`config.mk`:
```
export PLATFORM = ihp-sg13g2
export DESIGN_NAME = if_id_fetch_stage
export DESIGN_NICKNAME = d
export VERILOG_FILES = /design/src/rtl/if_id_fetch_stage.sv
export SDC_FILE = /design/constraint.sdc
export NUM_CORES = 1
export LEC_CHECK = 0
export CORE_UTILIZATION = 24
export CTS_CLUSTER_DIAMETER = 200
export CTS_CLUSTER_SIZE = 4
export DETAILED_ROUTE_END_ITERATION = 8
export DONT_BUFFER_PORTS = 1
export PLACE_DENSITY = 0.36
export SYNTH_ARGS = -nofsm -noshare
export SYNTH_HDL_FRONTEND = slang
export SYNTH_SLANG_ARGS = --single-unit
```
`constraint.sdc`:
```
create_clock -name clk -period 4.4 [get_ports clk]
set_clock_uncertainty 0.15 [all_clocks]
set_input_delay 0.88 -clock clk [delete_from_list [all_inputs] [get_ports clk]]
set_output_delay 0.88 -clock clk [all_outputs]
set_load 0.01 [all_outputs]
```
`src/rtl/if_id_fetch_stage.sv`:
```
// if_id_fetch_stage: program counter, IF/ID pipeline register and fetch-control FSM.
// The PC advances by 4 each cycle unless held by hazard detection or retargeted by
// a redirect resolved in ID. A redirect also flushes IF/ID with a bubble.
// A hold (PC_write_i=0) dominates a redirect; ID re-issues the redirect next cycle.
// Optional feature macro: IFID_STALL_COUNT_EN adds a saturating 16-bit stall-cycle
// counter on stall_count_o; without it stall_count_o is tied to 0.
module if_id_fetch_stage #(
   parameter logic [31:0] RESET_PC = 32'h0040_0000,
   parameter logic [31:0] NOP_WORD = 32'h0000_0000
) (
   input  logic        clk,
   input  logic        reset,
   input  logic        PC_write_i,
   input  logic        IFID_write_i,
   input  logic        redirect_i,
   input  logic [31:0] redirect_pc_i,
   input  logic [31:0] instr_i,
   output logic [31:0] pc_o,
   output logic [31:0] instr_IFID_o,
   output logic [31:0] pc_plus4_IFID_o,
   output logic        valid_IFID_o,
   output logic [1:0]  state_o,
   output logic [15:0] stall_count_o
);

   typedef enum logic [1:0] {
      FETCH = 2'd0,
      STALL = 2'd1,
      FLUSH = 2'd2
   } state_t;

   state_t      state_q;
   state_t      state_d;
   logic [31:0] pc_q;
   logic [31:0] pc_d;
   logic [31:0] pc_next_seq;
   logic [31:0] instr_q;
   logic [31:0] pc_plus4_q;
   logic        valid_q;
   logic        take_redirect;

   // Sequential fetch address; the 32-bit add wraps naturally at 2^32.
   assign pc_next_seq   = pc_q + 32'd4;
   // A redirect only takes effect when the PC is allowed to move.
   assign take_redirect = redirect_i & PC_write_i;

   // Next-state logic: stall has top priority, then flush on redirect, else fetch.
   always_comb begin
      state_d = FETCH;
      if (!PC_write_i) begin
         state_d = STALL;
      end else if (redirect_i) begin
         state_d = FLUSH;
      end
   end

   // Next PC: hold, redirect target (word aligned), or sequential.
   always_comb begin
      pc_d = pc_next_seq;
      if (!PC_write_i) begin
         pc_d = pc_q;
      end else if (redirect_i) begin
         pc_d = redirect_pc_i & 32'hFFFF_FFFC;
      end
   end

   // FSM state register.
   always_ff @(posedge clk) begin
      if (!reset) begin
         state_q <= FETCH;
      end else begin
         state_q <= state_d;
      end
   end

   // PC register.
   always_ff @(posedge clk) begin
      if (!reset) begin
         pc_q <= RESET_PC;
      end else begin
         pc_q <= pc_d;
      end
   end

   // IF/ID register: hold, flush to a bubble, or capture the fetched word.
   always_ff @(posedge clk) begin
      if (!reset) begin
         instr_q    <= NOP_WORD;
         pc_plus4_q <= 32'd0;
         valid_q    <= 1'b0;
      end else if (IFID_write_i) begin
         if (take_redirect) begin
            instr_q <= NOP_WORD;
            valid_q <= 1'b0;
         end else begin
            instr_q    <= instr_i;
            pc_plus4_q <= pc_next_seq;
            valid_q    <= 1'b1;
         end
      end
   end

`ifdef IFID_STALL_COUNT_EN
   logic [15:0] stall_count_q;

   // Stall-cycle counter: counts cycles with PC held, saturating at all ones.
   always_ff @(posedge clk) begin
      if (!reset) begin
         stall_count_q <= 16'd0;
      end else if (!PC_write_i && (stall_count_q != 16'hFFFF)) begin
         stall_count_q <= stall_count_q + 16'd1;
      end
   end

   assign stall_count_o = stall_count_q;
`else
   assign stall_count_o = 16'd0;
`endif

   assign pc_o            = pc_q;
   assign instr_IFID_o    = instr_q;
   assign pc_plus4_IFID_o = pc_plus4_q;
   assign valid_IFID_o    = valid_q;
   assign state_o         = state_q;

endmodule

```
`ihp-sg13g2_excerpts/config.mk`:
```
# Excerpt of ihp-sg13g2/config.mk
# The design's config.mk overrides what is set with ?=.
export DONT_USE_CELLS += \
sg13g2_lgcp_1 \
sg13g2_sighold \
sg13g2_slgcp_1 \
sg13g2_dfrbp_2
export MIN_ROUTING_LAYER    ?= Metal2
export MAX_ROUTING_LAYER    ?= Metal5
```
`ihp-sg13g2_excerpts/tech.lef`:
```
# Excerpt of ihp-sg13g2/lef/sg13g2_tech.lef
LAYER Metal1
  TYPE ROUTING ;
  DIRECTION HORIZONTAL ;
  PITCH 0.42 ;
  WIDTH 0.16 ;
END Metal1
LAYER Metal2
  TYPE ROUTING ;
  DIRECTION VERTICAL ;
  PITCH 0.48 ;
  WIDTH 0.20 ;
END Metal2
LAYER Metal3
  TYPE ROUTING ;
  DIRECTION HORIZONTAL ;
  PITCH 0.42 ;
  WIDTH 0.20 ;
END Metal3
LAYER Metal4
  TYPE ROUTING ;
  DIRECTION VERTICAL ;
  PITCH 0.48 ;
  WIDTH 0.20 ;
END Metal4
LAYER Metal5
  TYPE ROUTING ;
  DIRECTION HORIZONTAL ;
  PITCH 0.42 ;
  WIDTH 0.20 ;
END Metal5
# Excerpt of ihp-sg13g2/lef/sg13g2_stdcell.lef
SITE CoreSite
  CLASS CORE ;
  SIZE 0.48 BY 3.78 ;
END CoreSite
```
`ihp-sg13g2_excerpts/setRC.tcl`:
```
# Excerpt of ihp-sg13g2/setRC.tcl
# Resistance in kohm and capacitance in pF, per um of wire. Final timing uses extracted values instead.
set_layer_rc -layer Metal2 -resistance 2.53519E-03 -capacitance 1.69121E-04
set_layer_rc -layer Metal3 -resistance 1.54329E-03 -capacitance 1.82832E-04
set_layer_rc -layer Metal4 -resistance 6.31424E-04 -capacitance 1.66454E-04
set_layer_rc -layer Metal5 -resistance 6.84051E-04 -capacitance 8.57431E-05
set_wire_rc -signal -resistance 2.07259E-03 -capacitance 1.73072E-04
set_wire_rc -clock -resistance 2.48603E-03 -capacitance 1.44812E-04
```
`ihp-sg13g2_excerpts/cells.lib`:
```
/* Excerpt of the cell library that the flow read, with its values unchanged. It holds, for a
   selection of cell families, the type with the most total area after synthesis of run 1. Some
   cells of the worst setup path after layout of run 1 are included. Delay tables are given for some
   arcs of that path, cut to the rows and columns near its slews and loads. Where several tables fit
   an arc's edges, the slowest sets its delay; tables that set no delay on this path are left out.
   The other tables are samples, cut to their first index points. Other cells, attributes and tables
   are omitted. */
/* ihp-sg13g2/lib/sg13g2_stdcell_typ_1p20V_25C.lib */
library (sg13g2_stdcell_typ_1p20V_25C) {
  delay_model : table_lookup;
  capacitive_load_unit (1,pf);
  leakage_power_unit : "1pW";
  time_unit : "1ns";
  voltage_unit : "1V";
  nom_temperature : 25;
  nom_voltage : 1.2;
  operating_conditions (sg13g2_stdcell_typ_1p20V_25C) {
    process : 1;
    temperature : 25;
    voltage : 1.2;
  }
  power_lut_template (POWER_7x7ds1) {
    variable_1 : input_transition_time;
    variable_2 : total_output_net_capacitance;
  }
  lu_table_template (TIMING_DELAY_7x7ds1) {
    variable_1 : input_net_transition;
    variable_2 : total_output_net_capacitance;
  }
  power_lut_template (passive_POWER_7x1ds1) {
    variable_1 : input_transition_time;
  }
  cell (sg13g2_a221oi_1) {
    area : 14.5152;
    pin (Y) {
      direction : "output";
      function : "!((A1*A2)+(B1*B2)+C1)";
      timing () {
        related_pin : "B2";
        timing_sense : negative_unate;
        timing_type : combinational;
        when : "(A1 * !A2 * B1 * !C1)";
        cell_rise (TIMING_DELAY_7x7ds1) {
          index_1 ("0.174, 0.3294");
          index_2 ("0.001, 0.0234, 0.039");
          values ( \
            "0.157489, 0.364341, 0.502094", \
            "0.190059, 0.415989, 0.55627" \
          );
        }
      }
    }
    pin (A1) {
      direction : "input";
      capacitance : 0.00296655;
      rise_capacitance : 0.00294125;
      fall_capacitance : 0.00299185;
    }
    pin (A2) {
      direction : "input";
      capacitance : 0.00300247;
      rise_capacitance : 0.00305076;
      fall_capacitance : 0.00295419;
    }
    pin (B1) {
      direction : "input";
      capacitance : 0.00292453;
      rise_capacitance : 0.00291621;
      fall_capacitance : 0.00293285;
    }
    pin (B2) {
      direction : "input";
      capacitance : 0.00302059;
      rise_capacitance : 0.00308525;
      fall_capacitance : 0.00295594;
    }
    pin (C1) {
      direction : "input";
      capacitance : 0.0028559;
      rise_capacitance : 0.00293337;
      fall_capacitance : 0.00277843;
    }
  }
  cell (sg13g2_a22oi_1) {
    area : 10.8486;
    cell_leakage_power : 138.865;
    pin (Y) {
      direction : "output";
      function : "!((A1*A2)+(B1*B2))";
      internal_power () {
        related_pin : "B2";
        rise_power (POWER_7x7ds1) {
          index_1 ("0.0186, 0.0966");
          index_2 ("0.001, 0.0234, 0.039");
          values ( \
            "0.00281697, 0.00308297, 0.00307013", \
            "0.0025287, 0.00283682, 0.00290259" \
          );
        }
      }
    }
    pin (A1) {
      direction : "input";
      capacitance : 0.00310361;
      rise_capacitance : 0.00308057;
      fall_capacitance : 0.00312665;
    }
    pin (A2) {
      direction : "input";
      capacitance : 0.00309569;
      rise_capacitance : 0.00314706;
      fall_capacitance : 0.00304433;
    }
    pin (B1) {
      direction : "input";
      capacitance : 0.00303787;
      rise_capacitance : 0.00317505;
      fall_capacitance : 0.0029007;
    }
    pin (B2) {
      direction : "input";
      capacitance : 0.00301539;
      rise_capacitance : 0.00307879;
      fall_capacitance : 0.002952;
    }
  }
  cell (sg13g2_buf_1) {
    area : 7.2576;
    cell_leakage_power : 110.317;
    pin (X) {
      direction : "output";
      function : "A";
      timing () {
        related_pin : "A";
        timing_sense : positive_unate;
        timing_type : combinational;
        cell_fall (TIMING_DELAY_7x7ds1) {
          index_1 ("0.174, 0.3294");
          index_2 ("0.039, 0.0648");
          values ( \
            "0.198522, 0.256115", \
            "0.229552, 0.287209" \
          );
        }
      }
    }
    pin (A) {
      direction : "input";
      capacitance : 0.00226339;
      rise_capacitance : 0.00229273;
      fall_capacitance : 0.00223405;
    }
  }
  cell (sg13g2_dfrbpq_1) {
    area : 48.9888;
    cell_leakage_power : 510.516;
    pin (Q) {
      direction : "output";
      function : "IQ";
      timing () {
        related_pin : "CLK";
        timing_sense : non_unate;
        timing_type : rising_edge;
        cell_rise (TIMING_DELAY_7x7ds1) {
          index_1 ("0.0186, 0.0966");
          index_2 ("0.039, 0.0648");
          values ( \
            "0.264872, 0.336742", \
            "0.303134, 0.374646" \
          );
        }
      }
    }
    pin (CLK) {
      direction : "input";
      capacitance : 0.00276968;
      rise_capacitance : 0.00296935;
      fall_capacitance : 0.00253673;
      internal_power () {
        rise_power (passive_POWER_7x1ds1) {
          index_1 ("0.0186, 0.0966, 0.174");
          values ( \
            "0.0110468, 0.0106605, 0.0106869" \
          );
        }
      }
    }
    pin (D) {
      direction : "input";
      capacitance : 0.00141962;
      rise_capacitance : 0.00140953;
      fall_capacitance : 0.00142972;
    }
    pin (RESET_B) {
      direction : "input";
      capacitance : 0.00508666;
      rise_capacitance : 0.00509659;
      fall_capacitance : 0.00507838;
    }
    ff (IQ,IQN) {
      clear : "RESET_B'";
      clocked_on : "CLK";
      next_state : "D";
    }
  }
  cell (sg13g2_nand2b_1) {
    area : 9.072;
    pin (Y) {
      direction : "output";
      function : "!(!A_N*B)";
      timing () {
        related_pin : "A_N";
        timing_sense : positive_unate;
        timing_type : combinational;
        cell_rise (TIMING_DELAY_7x7ds1) {
          index_1 ("0.0966, 0.174");
          index_2 ("0.001, 0.0234, 0.039");
          values ( \
            "0.0854411, 0.151485, 0.195193", \
            "0.106475, 0.173123, 0.216762" \
          );
        }
      }
    }
    pin (A_N) {
      direction : "input";
      capacitance : 0.00224218;
      rise_capacitance : 0.0022721;
      fall_capacitance : 0.00221226;
    }
    pin (B) {
      direction : "input";
      capacitance : 0.00302537;
      rise_capacitance : 0.00314371;
      fall_capacitance : 0.00290704;
    }
  }
  cell (sg13g2_nand3_1) {
    area : 9.072;
    pin (Y) {
      direction : "output";
      function : "!(A*B*C)";
      timing () {
        related_pin : "C";
        timing_sense : negative_unate;
        timing_type : combinational;
        cell_fall (TIMING_DELAY_7x7ds1) {
          index_1 ("0.174, 0.3294");
          index_2 ("0.001, 0.0234, 0.039");
          values ( \
            "0.099889, 0.250183, 0.344842", \
            "0.123249, 0.295429, 0.395541" \
          );
        }
      }
    }
    pin (A) {
      direction : "input";
      capacitance : 0.00287977;
      rise_capacitance : 0.00291574;
      fall_capacitance : 0.0028438;
    }
    pin (B) {
      direction : "input";
      capacitance : 0.00300949;
      rise_capacitance : 0.00311491;
      fall_capacitance : 0.00290407;
    }
    pin (C) {
      direction : "input";
      capacitance : 0.00297917;
      rise_capacitance : 0.00310025;
      fall_capacitance : 0.00285809;
    }
  }
  cell (sg13g2_nand4_1) {
    area : 10.8864;
    pin (Y) {
      direction : "output";
      function : "!(A*B*C*D)";
      timing () {
        related_pin : "B";
        timing_sense : negative_unate;
        timing_type : combinational;
        cell_fall (TIMING_DELAY_7x7ds1) {
          index_1 ("0.0966, 0.174, 0.3294");
          index_2 ("0.001, 0.0234, 0.039");
          values ( \
            "0.0971045, 0.281225, 0.404159", \
            "0.115536, 0.311595, 0.435433", \
            "0.142168, 0.366828, 0.495835" \
          );
        }
      }
    }
    pin (A) {
      direction : "input";
      capacitance : 0.00287103;
      rise_capacitance : 0.00290247;
      fall_capacitance : 0.00283958;
    }
    pin (B) {
      direction : "input";
      capacitance : 0.00301034;
      rise_capacitance : 0.00310698;
      fall_capacitance : 0.00291369;
    }
    pin (C) {
      direction : "input";
      capacitance : 0.00302907;
      rise_capacitance : 0.00313842;
      fall_capacitance : 0.00291972;
    }
    pin (D) {
      direction : "input";
      capacitance : 0.00299934;
      rise_capacitance : 0.00312127;
      fall_capacitance : 0.00287742;
    }
  }
  cell (sg13g2_nor2_1) {
    area : 7.2576;
    cell_leakage_power : 82.9235;
    pin (Y) {
      direction : "output";
      function : "!(A+B)";
    }
    pin (A) {
      direction : "input";
      capacitance : 0.00304068;
      rise_capacitance : 0.00301218;
      fall_capacitance : 0.00306918;
    }
    pin (B) {
      direction : "input";
      capacitance : 0.00291906;
      rise_capacitance : 0.00299277;
      fall_capacitance : 0.00284534;
    }
  }
  cell (sg13g2_nor2_2) {
    area : 10.8864;
    pin (Y) {
      direction : "output";
      function : "!(A+B)";
      timing () {
        related_pin : "A";
        timing_sense : negative_unate;
        timing_type : combinational;
        cell_rise (TIMING_DELAY_7x7ds1) {
          index_1 ("0.0186, 0.0966, 0.174, 0.3294");
          index_2 ("0.001, 0.0234, 0.039");
          values ( \
            "0.0393946, 0.106203, 0.15156", \
            "0.0627281, 0.136898, 0.183051", \
            "0.0745904, 0.16073, 0.209575", \
            "0.0886413, 0.198483, 0.254663" \
          );
        }
      }
    }
    pin (A) {
      direction : "input";
      capacitance : 0.00580332;
      rise_capacitance : 0.0057576;
      fall_capacitance : 0.00584904;
    }
    pin (B) {
      direction : "input";
      capacitance : 0.00560432;
      rise_capacitance : 0.00575112;
      fall_capacitance : 0.00545751;
    }
  }
}
```
# --- Word-level counts from Yosys, hierarchy flattened ---
# Index checks and enable logic that the tools add are counted.
totals:
  regBits: 99
  latchBits: 0
  ram_bits: 0
  mem_bits_ro: 0
  inputBits: 69
  out_inout_bits: 115
  wordCells: 16
  mem_count: 0
classes:
  n_addsub: 1
  multipliers: 0
  div_mod_pow: 0
  order_cmp: 0
  eq_ne: 0
  shift: 0
  mux: 5
  bitwise: 2
  n_reduce_logical: 2
ops:
  columns: ["op", "count"]
  rows:
  - ["32-bit two-way mux", 2]
  - ["32-bit by 3-bit adder with 32-bit output, second input constant", 1]
  - ["2-bit AND reduction", 2]
  - ["1-bit two-way mux", 2]
  - ["2-bit two-way mux", 1]
  - ["1-bit bitwise AND", 1]
  - ["1-bit NOT", 1]

# --- Logic depth before layout (Yosys ltp) ---
# Gate-level depths: netlist of run 1.
depth:
  ltp_word: 3
  mapped_depth: 8
  mapped_depth_nobuf: 5

# --- Worst setup path after synthesis of run 1 ---
# OpenSTA, ideal clock, no wires.
synth_path:
  kind: "in2reg"
  from: "input port redirect_i"
  to: "register instr_q[13] (netlist: instr_IFID_o[13])"
  setup_ns: 0.122
  t_arrival_ns: 1.656
  required_time_ns: 4.128
  setup_slack_ns: 2.472
  path_stages: 8
  n_path_buf: 4
  cell_sequence: "and2_1 buf_2 nor2_1 buf_2 buf_1 buf_1 a22oi_1 nor2_1"
synth_between:
  elab_chain_len: 2
synth_lines:
  columns: ["element", "line", "text"]
  rows:
  - ["start, declared", "15", "input logic redirect_i,"]
  - ["1-bit bitwise AND", "45", "assign take_redirect = redirect_i & PC_write_i;"]
  - ["32-bit two-way mux", "92", "if (take_redirect) begin"]
  - ["end signal, assigned", "96", "instr_q <= instr_i;"]
  - ["end, declared", "37", "logic [31:0] instr_q;"]
# No other way between the ends.
# A chain may end at the register's enable or synchronous reset.

# --- Final worst setup path of run 1 ---
layout_path:
  from: "register pc_q[4] (netlist: pc_o[4])"
  to: "register pc_q[22] (netlist: pc_o[22])"
layout_between:
  elab_chain_len: 2
layout_lines:
  columns: ["element", "line", "text"]
  rows:
  - ["start, declared", "34", "logic [31:0] pc_q;"]
  - ["start signal, assigned", "81", "pc_q <= pc_d;"]
  - ["32-bit by 3-bit adder with 32-bit output", "43", "assign pc_next_seq = pc_q + 32'd4;"]
  - ["32-bit two-way mux", "62", "end else if (redirect_i) begin"]
# No other way between the ends.

# --- Cells and area after synthesis of run 1, for the excerpt's cell types ---
synth_cell_usage:
  columns: ["cell_type", "count", "area_um2"]
  rows:
  - ["dfrbpq_1", 95, 4653.9]
  - ["a22oi_1", 52, 564.1]
  - ["nor2_1", 76, 551.6]
  - ["buf_1", 62, 450.0]
  - ["nand4_1", 20, 217.7]
  - ["nand3_1", 21, 190.5]
  - ["nand2b_1", 9, 81.6]
  - ["a221oi_1", 5, 72.6]
  - ["nor2_2", 2, 21.8]
  - ["types not in the excerpt (26)", 257, 2783.3]
  - ["all cells", 599, 9587.1]

# --- Cell delays on the worst setup path of the routed design of run 1 ---
# Extracted parasitics: loads include the wires, and delays are computed at the effective capacitance, not at the whole load.
layout_path_start:
  kind: "reg2reg"
  launch_clock_arrival_ns: 0.3140
layout_path_arcs:
  columns: ["cell_type", "arc", "edges", "input_wire_delay_ns", "input_transition_ns", "load_cap_pF", "cell_delay_ns"]
  rows:
  - ["dfrbpq_1", "CLK -> Q", "rise -> rise", 0.0000, 0.0309, 0.0516, 0.3052]
  - ["nand3_1", "C -> Y", "rise -> fall", 0.0012, 0.2137, 0.0252, 0.2728]
  - ["buf_1", "A -> X", "fall -> fall", 0.0001, 0.2362, 0.0475, 0.2288]
  - ["nor2_2", "A -> Y", "fall -> rise", 0.0017, 0.1530, 0.0150, 0.1233]
  - ["buf_1", "A -> X", "rise -> rise", 0.0001, 0.1485, 0.0353, 0.1966]
  - ["buf_1", "A -> X", "rise -> rise", 0.0003, 0.1497, 0.0454, 0.2245]
  - ["nand4_1", "B -> Y", "rise -> fall", 0.0010, 0.1899, 0.0191, 0.2790]
  - ["a221oi_1", "B2 -> Y", "fall -> rise", 0.0003, 0.2544, 0.0050, 0.2134]
  - ["nand2b_1", "A_N -> Y", "rise -> rise", 0.0001, 0.1504, 0.0016, 0.1018]
layout_capture:
  t_arrival_ns: 2.2640
  required_time_ns: 4.4271
  setup_slack_ns: 2.1631

==> metrics.log, run 1 <==
[metrics] post-synthesis to final-layout area growth: 10.5%
[metrics] max-fanout violation count: 1
[metrics] Die Outline Area: 55200 sq um
[metrics] Global Route Metal2 Usage: 0.150
[metrics] synthesized cell area: about 9600 sq um
[metrics] Detail Placement HPWL: a little over 20000 um
[metrics] Critical Path Source Type: flip-flop
[metrics] number of design-rule violations left by the first detailed-router iteration: between 200 and 250
[metrics] FF-to-FF setup slack: roughly 2200 ps
[metrics] average wire per standard cell: 37.4 um
[metrics] clock slew at the register clock pins of the worst setup and hold paths: ~30 ps
[metrics] IO Port Bufs: 0
[metrics] starting utilization of the core area: 0.245
[metrics] FF-to-FF Start: pc_o[4]$_SDFFE_PN0P_
[metrics] die extent in y: 235 um
[metrics] nets@finish: roughly 760
[metrics] Vias: 4273
[metrics] Worst R2R End: pc_o[22]$_SDFFE_PN1P_
[metrics] Avg Synthesized Cell Area: roughly 16 sq um
[metrics] Placed Cells: between 600 and 700
[metrics] Synth top cells by count: 95 x dfrbpq_1, 76 x nor2_1, 62 x buf_1
[metrics] number of global-route vias before repair: 4351
[metrics] final count of negative-setup-slack endpoints: 0
[metrics] Required @ worst endpoint: between 4000 and 5000 ps
[metrics] crit path kind: flip-flop to flip-flop
[metrics] PostCTS Resize Cnt: 0
[metrics] floorplan core area: 39200 sq um
[metrics] violated checks: fanout limit
[metrics] CTS Hold Buffers Added: 0
[metrics] top cell type by total area after synthesis: dfrbpq_1
[metrics] proportion of netlist area held by the largest area contributor: 0.485
[metrics] count of yosys warnings during synthesis: 1
[metrics] post-synthesis sequential area ratio: 0.485
[metrics] buffers inserted during post-CTS setup optimization: 0
[metrics] number of different library cells in the post-synthesis netlist: 35
[metrics] class of the worst hold path: flip-flop to flip-flop
[metrics] WHS: roughly 190 ps
[metrics] start point of the critical path: pc_o[4]$_SDFFE_PN0P_
[metrics] synthesized instance count: around 600
[metrics] global routing usage on Metal4: 0
[metrics] remaining max-slew budget at the tightest pin: 0.797
[metrics] most numerous cell in the Yosys netlist: dfrbpq_1
[metrics] H-tree depth: 4
[metrics] Total Wirelength: 25700 um
[metrics] width of the die: approximately 230 um
[metrics] standard-cell row count: between 50 and 60
[metrics] hold path depth: 2
[metrics] grt ovf: 0
[metrics] number of design rule violations left after detail routing: 0
[metrics] Max IR drop VDD: between 2 and 2.5 mV
[metrics] Most used DFF post-synth: dfrbpq_1
[metrics] run status: complete, but fails checks
[metrics] endpoint arrival time on the critical path: about 2300 ps
[metrics] Avg Vias per Cell: slightly above 6
[metrics] number of buffers inserted during clock tree synthesis: 17
[metrics] final non-filler cell total: around 700
[metrics] Pwr Density: 207 nW/um^2
[metrics] final hold violation count: 0
[metrics] maximum number of buffers from clock root to sink: 2
[metrics] Worst Hold Launch: pc_plus4_IFID_o[30]$_SDFFE_PN0P_
[metrics] TAP cells: 0
[metrics] final max-slew violation count: 0
[metrics] first drt pass iteration count: 4
[metrics] GR peak layer: Metal2
[metrics] global placement routability congestion: 0.552
[metrics] Least-Margin Pin Slew: 510 ps
[metrics] # fillers: around 2700
[metrics] largest fanout on the critical path: 8
[metrics] clock latency of the later-clocked register in the worst-skew pair: between 300 and 400 ps
[metrics] # IOs: 184
[metrics] wire length of the first global-routing pass: approximately 37000 um
[metrics] reg2reg path depth: 8
[metrics] number of nets with antenna violations after routing: 0
[metrics] ranking of synthesized cells by area: dfrbpq_1 49%, a22oi_1 5.9%, nor2_1 5.8%
[metrics] Antenna Diode Count: 0
[metrics] Static Leakage: between 1500 and 2000 nW
[metrics] maximum number of pins on one net before global-route repair: 57
[metrics] number of max-cap violations: 0
[metrics] worst setup path endpoint: pc_o[22]$_SDFFE_PN1P_
[metrics] synthesized flop and latch total: between 90 and 100
[metrics] Sinks on Clock Net: 95
[metrics] setup repair after global routing missed its margin: false
[metrics] Highest Clock Rate: ~450 MHz
[metrics] portion of the clock cycle consumed by the worst path in the final layout: 0.508
[metrics] antenna violations before repair: 0
[metrics] post-route setup TNS: 0 ps
[metrics] combined global-route utilization of all metal layers: 0.0616
[metrics] total power: about 2.2 mW
[metrics] Metal3 Resource Use GR: 0.101
[metrics] root cell of the clock tree: buf_8
[metrics] CTS tree: done
[metrics] fraction of layout instances using a drive strength above 1: 0.0320
[metrics] kind of end point of the critical path: flip-flop
[metrics] final critical delay including setup and external delays: 2240 ps
power breakdown:
group	total, mW	internal [mW]	switching (mW)
combinational	0.106	0.0368	0.0688
sequential	1.27	1.22	0.0450
clock	0.822	0.546	0.275
total	2.20	1.81	0.389
sequential cells by signal, indices dropped and copies added, names as in the netlist:
| signal | flops |
|---|---|
| pc_plus4_IFID_o | 30 |
| instr_IFID_o | 32 |
| valid_IFID_o | 1 |
| pc_o | 30 |
| state_o | 2 |
layout by cell type (no fill, tap or decap), types with 2 or more instances in the layout:
master and n:
mux2_1 8, inv_1 14, nor4_1 12, o21ai_1 48, xor2_1 10, a221oi_1 5, and2_1 10, or2_1 3
tielo 20, tiehi 95, nor2_2 2, nand3_1 21, buf_1 43, or4_1 3, nor2_1 76, nand2b_1 9
a22oi_1 52, dfrbpq_1 95, nand2_1 34, nor3_1 14, or3_1 2, xnor2_1 15, a21o_1 10, nand4_1 20
a21oi_1 37, and4_1 4, and3_1 3, buf_16 16
layer usage:
| layer | wire [um] | up-vias |
|---|---|---|
| Metal1 | - | 2211 |
| Metal2 | 13800 | 2008 |
| Metal3 | 11600 | 54 |
| Metal4 | 325 | 0 |
| Metal5 | 0 | - |
cells by family after synthesis:
| logic type | share of synthesized area |
|---|---|
| simple gates | 0.200 |
| mux | 0.0151 |
| other cells | 0.00151 |
| buf+inv | 0.0995 |
| xor+xnor | 0.0379 |
| flops | 0.485 |
| compound gates | 0.160 |
per-stage QoR:
| stage | instance area (sq um) | util | setup slack [ps] |
|---|---|---|---|
| final | 10600 | 0.271 | 2160 |
| after global routing | 10600 | 0.271 | 1890 |
| after CTS | 10600 | 0.271 | 2180 |
| after floorplan | 10400 | - | 2470 |
| after detailed placement | 9840 | 0.251 | 1950 |
| after global placement | 9840 | 0.251 | 1990 |
worst max-delay path, stage by stage (launching register included):
cell and delay (ps):
dfrbpq_1 310, nand3_1 270, buf_1 230, nor2_2 120, buf_1 200, buf_1 220, nand4_1 280, a221oi_1 210
nand2b_1 100
layout make-up:
cell class | count | area (sq um) | area share
tie | 115 | 835 | 0.0788
clock buffer | 17 | 749 | 0.0707
inverter | 13 | 70.8 | 0.00668
sequential | 95 | 4650 | 0.439
multi-input combinational | 403 | 3970 | 0.374
clock inverter | 1 | 5.44 | 0.000514
timing repair buffer | 43 | 312 | 0.0295
worst min path at each step:
stage                                  endpoint  slack (ps)
2_1_floorplan  pc_plus4_IFID_o[30]$_SDFFE_PN0P_         150
3_5_place_dp   pc_plus4_IFID_o[30]$_SDFFE_PN0P_         200
6_report       pc_plus4_IFID_o[30]$_SDFFE_PN0P_         190
3_3_place_gp   pc_plus4_IFID_o[30]$_SDFFE_PN0P_         190
4_1_cts        pc_plus4_IFID_o[30]$_SDFFE_PN0P_         200
5_1_grt        pc_plus4_IFID_o[30]$_SDFFE_PN0P_         230
Power figures use the tool's default switching activity.
==> inputs of run 2 (changes only) <==
clock period = 2.3 ns   (was 4.4 ns; I/O delays follow)
==> run 2 against run 1 <==
- the flow still finishes with violations (fanout limit)
- flip-flop and latch count unchanged
- hold slack got worse by 97 ps
- first-iteration DRC count is 13% lower
- non-clock buffer count up 8
- highest routed layer unchanged
- critical path depth is 2 lower
- routed wire length is essentially flat
- clock power is 90% higher
- critical path type unchanged
- worst setup slack lost 1700 ps
- design area up 0.65%
- global-route usage is 0.094 points lower
==> metrics.log, run 2 (synthesis gave the netlist of run 1 again) <==
[metrics] run status: complete, but fails checks
[metrics] violated checks: fanout limit
[metrics] Total Wirelength: 25700 um (about the same)
[metrics] combined global-route utilization of all metal layers: 0.0606 (-0.000943)
[metrics] clock latency of the later-clocked register in the worst-skew pair: 300 ps (about the same)
[metrics] standard-cell row count: 52 (unchanged)
[metrics] starting utilization of the core area: 0.245 (unchanged)
[metrics] clock slew at the register clock pins of the worst setup and hold paths: 30 ps (about the same)
[metrics] IO Port Bufs: 0 (unchanged)
[metrics] buffers inserted during post-CTS setup optimization: 0 (unchanged)
[metrics] FF-to-FF setup slack: 420 ps (-1740 ps)
[metrics] max-fanout violation count: 1 (unchanged)
[metrics] Detail Placement HPWL: 20400 um (+1.3%)
[metrics] sequential cell area: 4650 sq um (unchanged)
[metrics] Least-Margin Pin Slew: 477 ps (-32.4 ps)
[metrics] kind of end point of the critical path: flip-flop
[metrics] final max-slew violation count: 0 (unchanged)
[metrics] Sinks on Clock Net: 95 (unchanged)
[metrics] CTS Hold Buffers Added: 0 (unchanged)
[metrics] grt ovf: 0 (unchanged)
[metrics] TAP cells: 0 (unchanged)
[metrics] final hold violation count: 0 (unchanged)
[metrics] Placed Cells: 677 (+1.2%)
[metrics] CTS tree: done
[metrics] root cell of the clock tree: buf_8
[metrics] Required @ worst endpoint: 2330 ps (-2100 ps)
[metrics] Pwr Density: 394 nW/um^2 (+90%)
[metrics] start point of the critical path: pc_o[4]$_SDFFE_PN0P_
[metrics] remaining max-slew budget at the tightest pin: 0.810 (+0.0129)
[metrics] WHS: 94.9 ps (-96.9 ps)
[metrics] endpoint arrival time on the critical path: 1910 ps (-350 ps)
[metrics] core utilization of the finished layout: 0.272 (+0.00176)
[metrics] number of design-rule violations left by the first detailed-router iteration: 193 (-13%)
[metrics] PostCTS Resize Cnt: 0 (unchanged)
[metrics] flip-flop count of the largest register, all copies and words added: 32 (unchanged)
[metrics] multi-input combinational cell area: 3970 sq um (unchanged)
[metrics] final critical delay including setup and external delays: 1880 ps (-358 ps)
[metrics] post-route worst setup slack: 421 ps (-1740 ps)
[metrics] H-tree depth: 4 (unchanged)
[metrics] first drt pass iteration count: 4 (unchanged)
[metrics] final count of negative-setup-slack endpoints: 0 (unchanged)
[metrics] worst slack, placed: 385 ps (-1570 ps)
[metrics] setup repair after global routing missed its margin: false
[metrics] nets@finish: 765 (+1.1%)
[metrics] average wire per standard cell: 37.0 um (-1.1%)
[metrics] floorplan core area: 39200 sq um (unchanged)
[metrics] number of global-route vias before repair: 4247 (-2.4%)
[metrics] total power: 4.20 mW (+91%)
[metrics] most used cells in the layout excluding fill and tap cells: 95 x dfrbpq_1, 95 x tiehi, 76 x nor2_1
[metrics] # fillers: 2713 (+0.59%)
[metrics] area of all placed cells without fillers: 10700 sq um (+0.65%)
[metrics] Worst R2R End: pc_plus4_IFID_o[29]$_SDFFE_PN0P_
[metrics] # IOs: 184 (unchanged)
[metrics] reg2reg path depth: 6 (-2)
[metrics] global placement routability congestion: 0.558 (+1.1%)
[metrics] crit path kind: flip-flop to flip-flop
[metrics] largest fanout on the critical path: 7 (-1)
[metrics] wire length of the first global-routing pass: 36100 um (-1.6%)
[metrics] antenna violations before repair: 0 (unchanged)
[metrics] hold path depth: 1 (-1)
[metrics] portion of the clock cycle consumed by the worst path in the final layout: 0.817 (+0.309)
[metrics] worst-case hold path end point: pc_o[2]$_SDFFE_PN0P_
[metrics] Max IR drop VDD: 6.27 mV (+160%)
[metrics] Avg Vias per Cell: 6.09 (-2.0%)
[metrics] final non-filler cell total: 695 (+1.2%)
[metrics] die extent in y: 235 um (unchanged)
[metrics] Critical Path Source Type: flip-flop
[metrics] fraction of layout instances using a drive strength above 1: 0.0403 (+0.00826)
[metrics] number of max-cap violations: 0 (unchanged)
[metrics] Vias: 4235 (-0.89%)
[metrics] Die Outline Area: 55200 sq um (unchanged)
[metrics] number of nets with antenna violations after routing: 0 (unchanged)
[metrics] Highest Clock Rate: 532 MHz (+19%)
[metrics] width of the die: 235 um (unchanged)
[metrics] post-route setup TNS: 0 ps (unchanged)
[metrics] post-synthesis to final-layout area growth: 11.2%
[metrics] Worst Hold Launch: PC_write_i
[metrics] number of buffers inserted during clock tree synthesis: 17 (unchanged)
[metrics] maximum number of buffers from clock root to sink: 2 (unchanged)
[metrics] maximum number of pins on one net before global-route repair: 57 (unchanged)
[metrics] Antenna Diode Count: 0 (unchanged)
[metrics] class of the worst hold path: primary input to flip-flop
[metrics] total cell area at the placement stage: 9910 sq um (+0.70%)
[metrics] Static Leakage: 1810 nW (-0.49%)
[metrics] number of design rule violations left after detail routing: 0 (unchanged)
[metrics] FF-to-FF Start: pc_o[4]$_SDFFE_PN0P_
[run 2: changes by cell type in the layout (fill, tap and decap cells not counted), sizes merged]
cell  delta
buf      +8
[run 2: worst max-delay path by stage]
stage / endpoint / slack [ps]
2_1_floorplan: pc_o[27]$_SDFFE_PN0P_ / 770
4_1_cts: pc_plus4_IFID_o[29]$_SDFFE_PN0P_ / 360
3_5_place_dp: pc_plus4_IFID_o[29]$_SDFFE_PN0P_ / 380
6_report: pc_plus4_IFID_o[29]$_SDFFE_PN0P_ / 420
3_3_place_gp: pc_o[23]$_SDFFE_PN0P_ / 400
5_1_grt: pc_o[25]$_SDFFE_PN0P_ / 240
[run 2: final cells by class]
type | instances | share of cell area
Inverter | 13 | 0.00664
Timing Repair Buffer | 51 | 0.0357
Multi-Input combinational cell | 403 | 0.372
Clock buffer | 17 | 0.0703
Sequential cell | 95 | 0.437
Tie cell | 115 | 0.0783
Clock inverter | 1 | 0.000511
[run 2: routing by layer]
| metal | up-vias | track usage | routed length [um] |
|---|---|---|---|
| Metal5 | - | 0 | 0 |
| Metal1 | 2236 | - | - |
| Metal4 | 0 | 0 | 253 |
| Metal2 | 1949 | 0.147 | 13800 |
| Metal3 | 50 | 0.100 | 11700 |
[run 2: worst max-delay path: stages, from the launching register on]
cell,delay [ps]
dfrbpq_1,310
nand3_1,360
nor2_2,260
buf_1,170
nand4_1,240
or4_1,220
nand3_1,50
[run 2: power by group]
part	switching, mW	internal, mW
Sequential	0.0830	2.34
Combinational	0.136	0.0732
Clock	0.518	1.04
==> inputs of run 3 (changes only) <==
ABC_AREA = 1   (was default)
PLACE_DENSITY = 0.37   (was 0.36)
clock period = 1.6 ns   (was 2.3 ns; I/O delays follow)
==> run 3 against run 2 <==
- the flow finishes with violations (fanout limit, setup timing)
- synthesized cell count shrank 28%
- clock power grew 51%
- register-to-register slack lost 1100 ps
- fmax shrank 18%
- largest cell class unchanged
- largest power group unchanged
- highest routed layer unchanged
==> metrics.log, run 3 <==
[metrics] final hold violation count: 0 (unchanged)
[metrics] TAP cells: 0 (unchanged)
[metrics] synthesized flop and latch total: 95 (unchanged)
[metrics] die extent in y: 214 um (-9.0%)
[metrics] Static Leakage: 1330 nW (-26%)
[metrics] Highest Clock Rate: 436 MHz (-18%)
[metrics] Avg Synthesized Cell Area: 17.9 sq um (+12%)
[metrics] largest fanout on the critical path: 4 (-3)
[metrics] Pwr Density: 589 nW/um^2 (+50%)
[metrics] clock latency of the later-clocked register in the worst-skew pair: 300 ps (about the same)
[metrics] portion of the clock cycle consumed by the worst path in the final layout: 1.43 (+0.615)
[metrics] endpoint arrival time on the critical path: 2310 ps (+400 ps)
[metrics] CP bufs+invs: 1 (unchanged)
[metrics] post-synthesis to final-layout area growth: 37.3%
[metrics] wire length of the first global-routing pass: 29700 um (-18%)
[metrics] ranking of synthesized cells by area: dfrbpq_1 61%, a22oi_1 8.5%, o21ai_1 7.2%
[metrics] count of yosys warnings during synthesis: 1 (unchanged)
[metrics] synthesized cell area: 7670 sq um (-20%)
[metrics] violated checks: fanout limit, setup timing
[metrics] dominant delay contributor by cell family on the critical path: simple AND/OR/NAND/NOR gates
[metrics] number of design-rule violations left by the first detailed-router iteration: 104 (-46%)
[metrics] most used cells in the layout excluding fill and tap cells: 95 x tiehi, 92 x dfrbpq_1, 87 x buf_1
[metrics] number of global-route vias before repair: 3852 (-9.3%)
[metrics] cell internal power dissipation: 5.13 mW (+48%)
[metrics] WHS: 16.7 ps (-78.2 ps)
[metrics] crit path kind: flip-flop to flip-flop
[metrics] final critical delay including setup and external delays: 2290 ps (+412 ps)
[metrics] sequential cell fraction of total power: 0.559 (-0.019)
[metrics] Max IR drop VDD: 5.80 mV (-7.5%)
[metrics] Total Wirelength: 20700 um (-19%)
[metrics] antenna violations before repair: 0 (unchanged)
[metrics] Least-Margin Pin Slew: 353 ps (-124 ps)
[metrics] max-fanout violation count: 1 (unchanged)
[metrics] Critical Path Source Type: flip-flop
[metrics] total power: 6.20 mW (+48%)
[metrics] post-route worst setup slack: -692 ps (-1110 ps)
[metrics] Avg Vias per Cell: 5.40 (-11%)
[metrics] post-route setup TNS: -12630 ps (-12630 ps)
[metrics] average wire per standard cell: 31.1 um (-16%)
[metrics] clock slew at the register clock pins of the worst setup and hold paths: 30 ps (about the same)
[metrics] cell repeated most along the worst path: nor3_2
[metrics] number of buffers inserted during clock tree synthesis: 17 (unchanged)
[metrics] fraction of power spent switching nets: 0.173 (-0.00257)
[metrics] Synth top cells by count: 95 x dfrbpq_1, 61 x o21ai_1, 60 x a22oi_1
[metrics] Cell Chain, Critical Path: nand3_1 -> nor3_2 -> nand4_1 -> nor3_2 -> nand4_1 -> nor3_2 -> nand4_1 -> nor3_2 -> nand4_1 -> nor3_2 -> buf_2 -> nand2_1 -> xor2_1 -> o21ai_1
[metrics] remaining max-slew budget at the tightest pin: 0.859 (+0.0496)
[metrics] post-synthesis sequential area ratio: 0.607 (+0.122)
[metrics] NetSw: 1.07 mW (+46%)
[metrics] run status: complete, but fails checks
[metrics] setup repair after global routing missed its margin: true
[metrics] class of the worst hold path: primary input to flip-flop
[metrics] standard-cell row count: 46 (-12%)
[metrics] IO Port Bufs: 0 (unchanged)
[metrics] CTS tree: done
[metrics] Vias: 3601 (-15%)
[metrics] Most used DFF post-synth: dfrbpq_1
[metrics] Sinks on Clock Net: 95 (unchanged)
[metrics] number of max-cap violations: 0 (unchanged)
[metrics] maximum number of pins on one net before global-route repair: 30 (-47%)
[metrics] nets@finish: 723 (-5.5%)
[metrics] number of different library cells in the post-synthesis netlist: 19 (-46%)
[metrics] combined global-route utilization of all metal layers: 0.0602 (-0.000368)
[metrics] number of nets with antenna violations after routing: 0 (unchanged)
[metrics] starting utilization of the core area: 0.248 (+0.00267)
[metrics] global placement routability congestion: 0.526 (-5.8%)
[metrics] first drt pass iteration count: 4 (unchanged)
[metrics] Die Outline Area: 45700 sq um (-17%)
[metrics] fraction of layout instances using a drive strength above 1: 0.0615 (+0.0212)
[metrics] H-tree depth: 4 (unchanged)
[metrics] final count of negative-setup-slack endpoints: 28 (+28)
[metrics] root cell of the clock tree: buf_8
[metrics] worst slack, placed: -831 ps (-1220 ps)
[metrics] synthesized instance count: 429 (-28%)
[metrics] number of design rule violations left after detail routing: 0 (unchanged)
[metrics] top cell type by total area after synthesis: dfrbpq_1
[metrics] final max-slew violation count: 0 (unchanged)
[metrics] slowest library cell on the worst path: nor3_2
[metrics] grt ovf: 0 (unchanged)
[metrics] floorplan core area: 31000 sq um (-21%)
[metrics] commonest non-fill, non-tap cell in the layout: tiehi
[metrics] proportion of netlist area held by the largest area contributor: 0.607 (+0.122)
[metrics] share of total power in the clock network: 0.381 (+0.009)
[metrics] flip-flop count of the largest register, all copies and words added: 32 (unchanged)
[metrics] kind of end point of the critical path: flip-flop
[metrics] Antenna Diode Count: 0 (unchanged)
[metrics] # fillers: 2018 (-26%)
[metrics] largest stage delay on the critical path: 190 ps (-170 ps)
[metrics] Required @ worst endpoint: 1620 ps (-710 ps)
[metrics] maximum number of buffers from clock root to sink: 2 (unchanged)
[metrics] combinational group share of total power: 0.061 (+0.011)
[metrics] Detail Placement HPWL: 16000 um (-21%)
[metrics] # IOs: 184 (unchanged)
[metrics] most numerous cell in the Yosys netlist: dfrbpq_1
[metrics] width of the die: 214 um (-9.0%)
## run 3: power by group through the flow
| stage | Combinational, mW | Clock (mW) | Sequential, mW |
|---|---|---|---|
| after floorplan | 0.193 | 0 | 3.47 |
| after global placement | 0.276 | 0 | 3.50 |
| after detailed placement | 0.278 | 0 | 3.50 |
| after CTS | 0.369 | 2.43 | 3.47 |
| after global routing | 0.426 | 2.53 | 3.48 |
| final | 0.376 | 2.36 | 3.47 |
## run 3: metal layers
metal,routed length (um),global-route usage,vias to the layer above
Metal5,0,0,-
Metal4,342,0.00193,0
Metal3,9680,0.103,43
Metal2,10700,0.139,1637
Metal1,-,-,1921
## run 3: final cells by class
cell class,count,area [sq um],area share
Sequential cell,95,4660,0.443
Multi-Input combinational cell,260,2530,0.240
Timing Repair Buffer,140,1520,0.144
Clock buffer,31,851,0.0808
Tie cell,115,835,0.0793
Inverter,25,136,0.0129
Clock inverter,1,5.44,0.000517
## run 3: timing repair
item | 4_1_cts | 5_1_grt
setup buffers | 4 | 0
resized for setup | 2 | 2
pin swaps | 1 | 0
setup endpoints to repair | 31 | 36
endpoints found under the hold margin | 77 | 2
hold buffers | 50 | 2
## run 3: worst paths after layout
kind	from	to	slack, ps	cells after the start
worst max register to register	pc_o[4]$_SDFFE_PN0P_	pc_o[29]$_SDFFE_PN0P_	-690	14
worst min register to register	instr_IFID_o[2]$_SDFFE_PN0P_	instr_IFID_o[2]$_SDFFE_PN0P_	210	2
worst min-delay path	redirect_pc_i[30]	pc_o[30]$_SDFFE_PN0P_	20	2
worst max-delay path	pc_o[4]$_SDFFE_PN0P_	pc_o[29]$_SDFFE_PN0P_	-690	14
## run 3: kinds of logic (layout without fill, tap and decap cells)
| group | count (synthesis) | after routing | synth area share |
|---|---|---|---|
| AO/OA/AOI/OAI | 154 | 154 | 0.197 |
| flip-flops | 95 | 95 | 0.607 |
| AND/OR/NAND/NOR | 86 | 86 | 0.0938 |
| buffers and inverters | 72 | 197 | 0.0623 |
| XOR/XNOR | 20 | 20 | 0.0379 |
| other | 2 | 115 | 0.00189 |
## run 3: metrics by stage
step / cell area (sq um) / cells / util
global placement: 8760 / 576 / 0.283
CTS: 10500 / 662 / 0.338
global route: 10500 / 667 / 0.340
detailed placement: 8760 / 576 / 0.283
floorplan: 8490 / 542 / -
finish: 10500 / 667 / 0.340
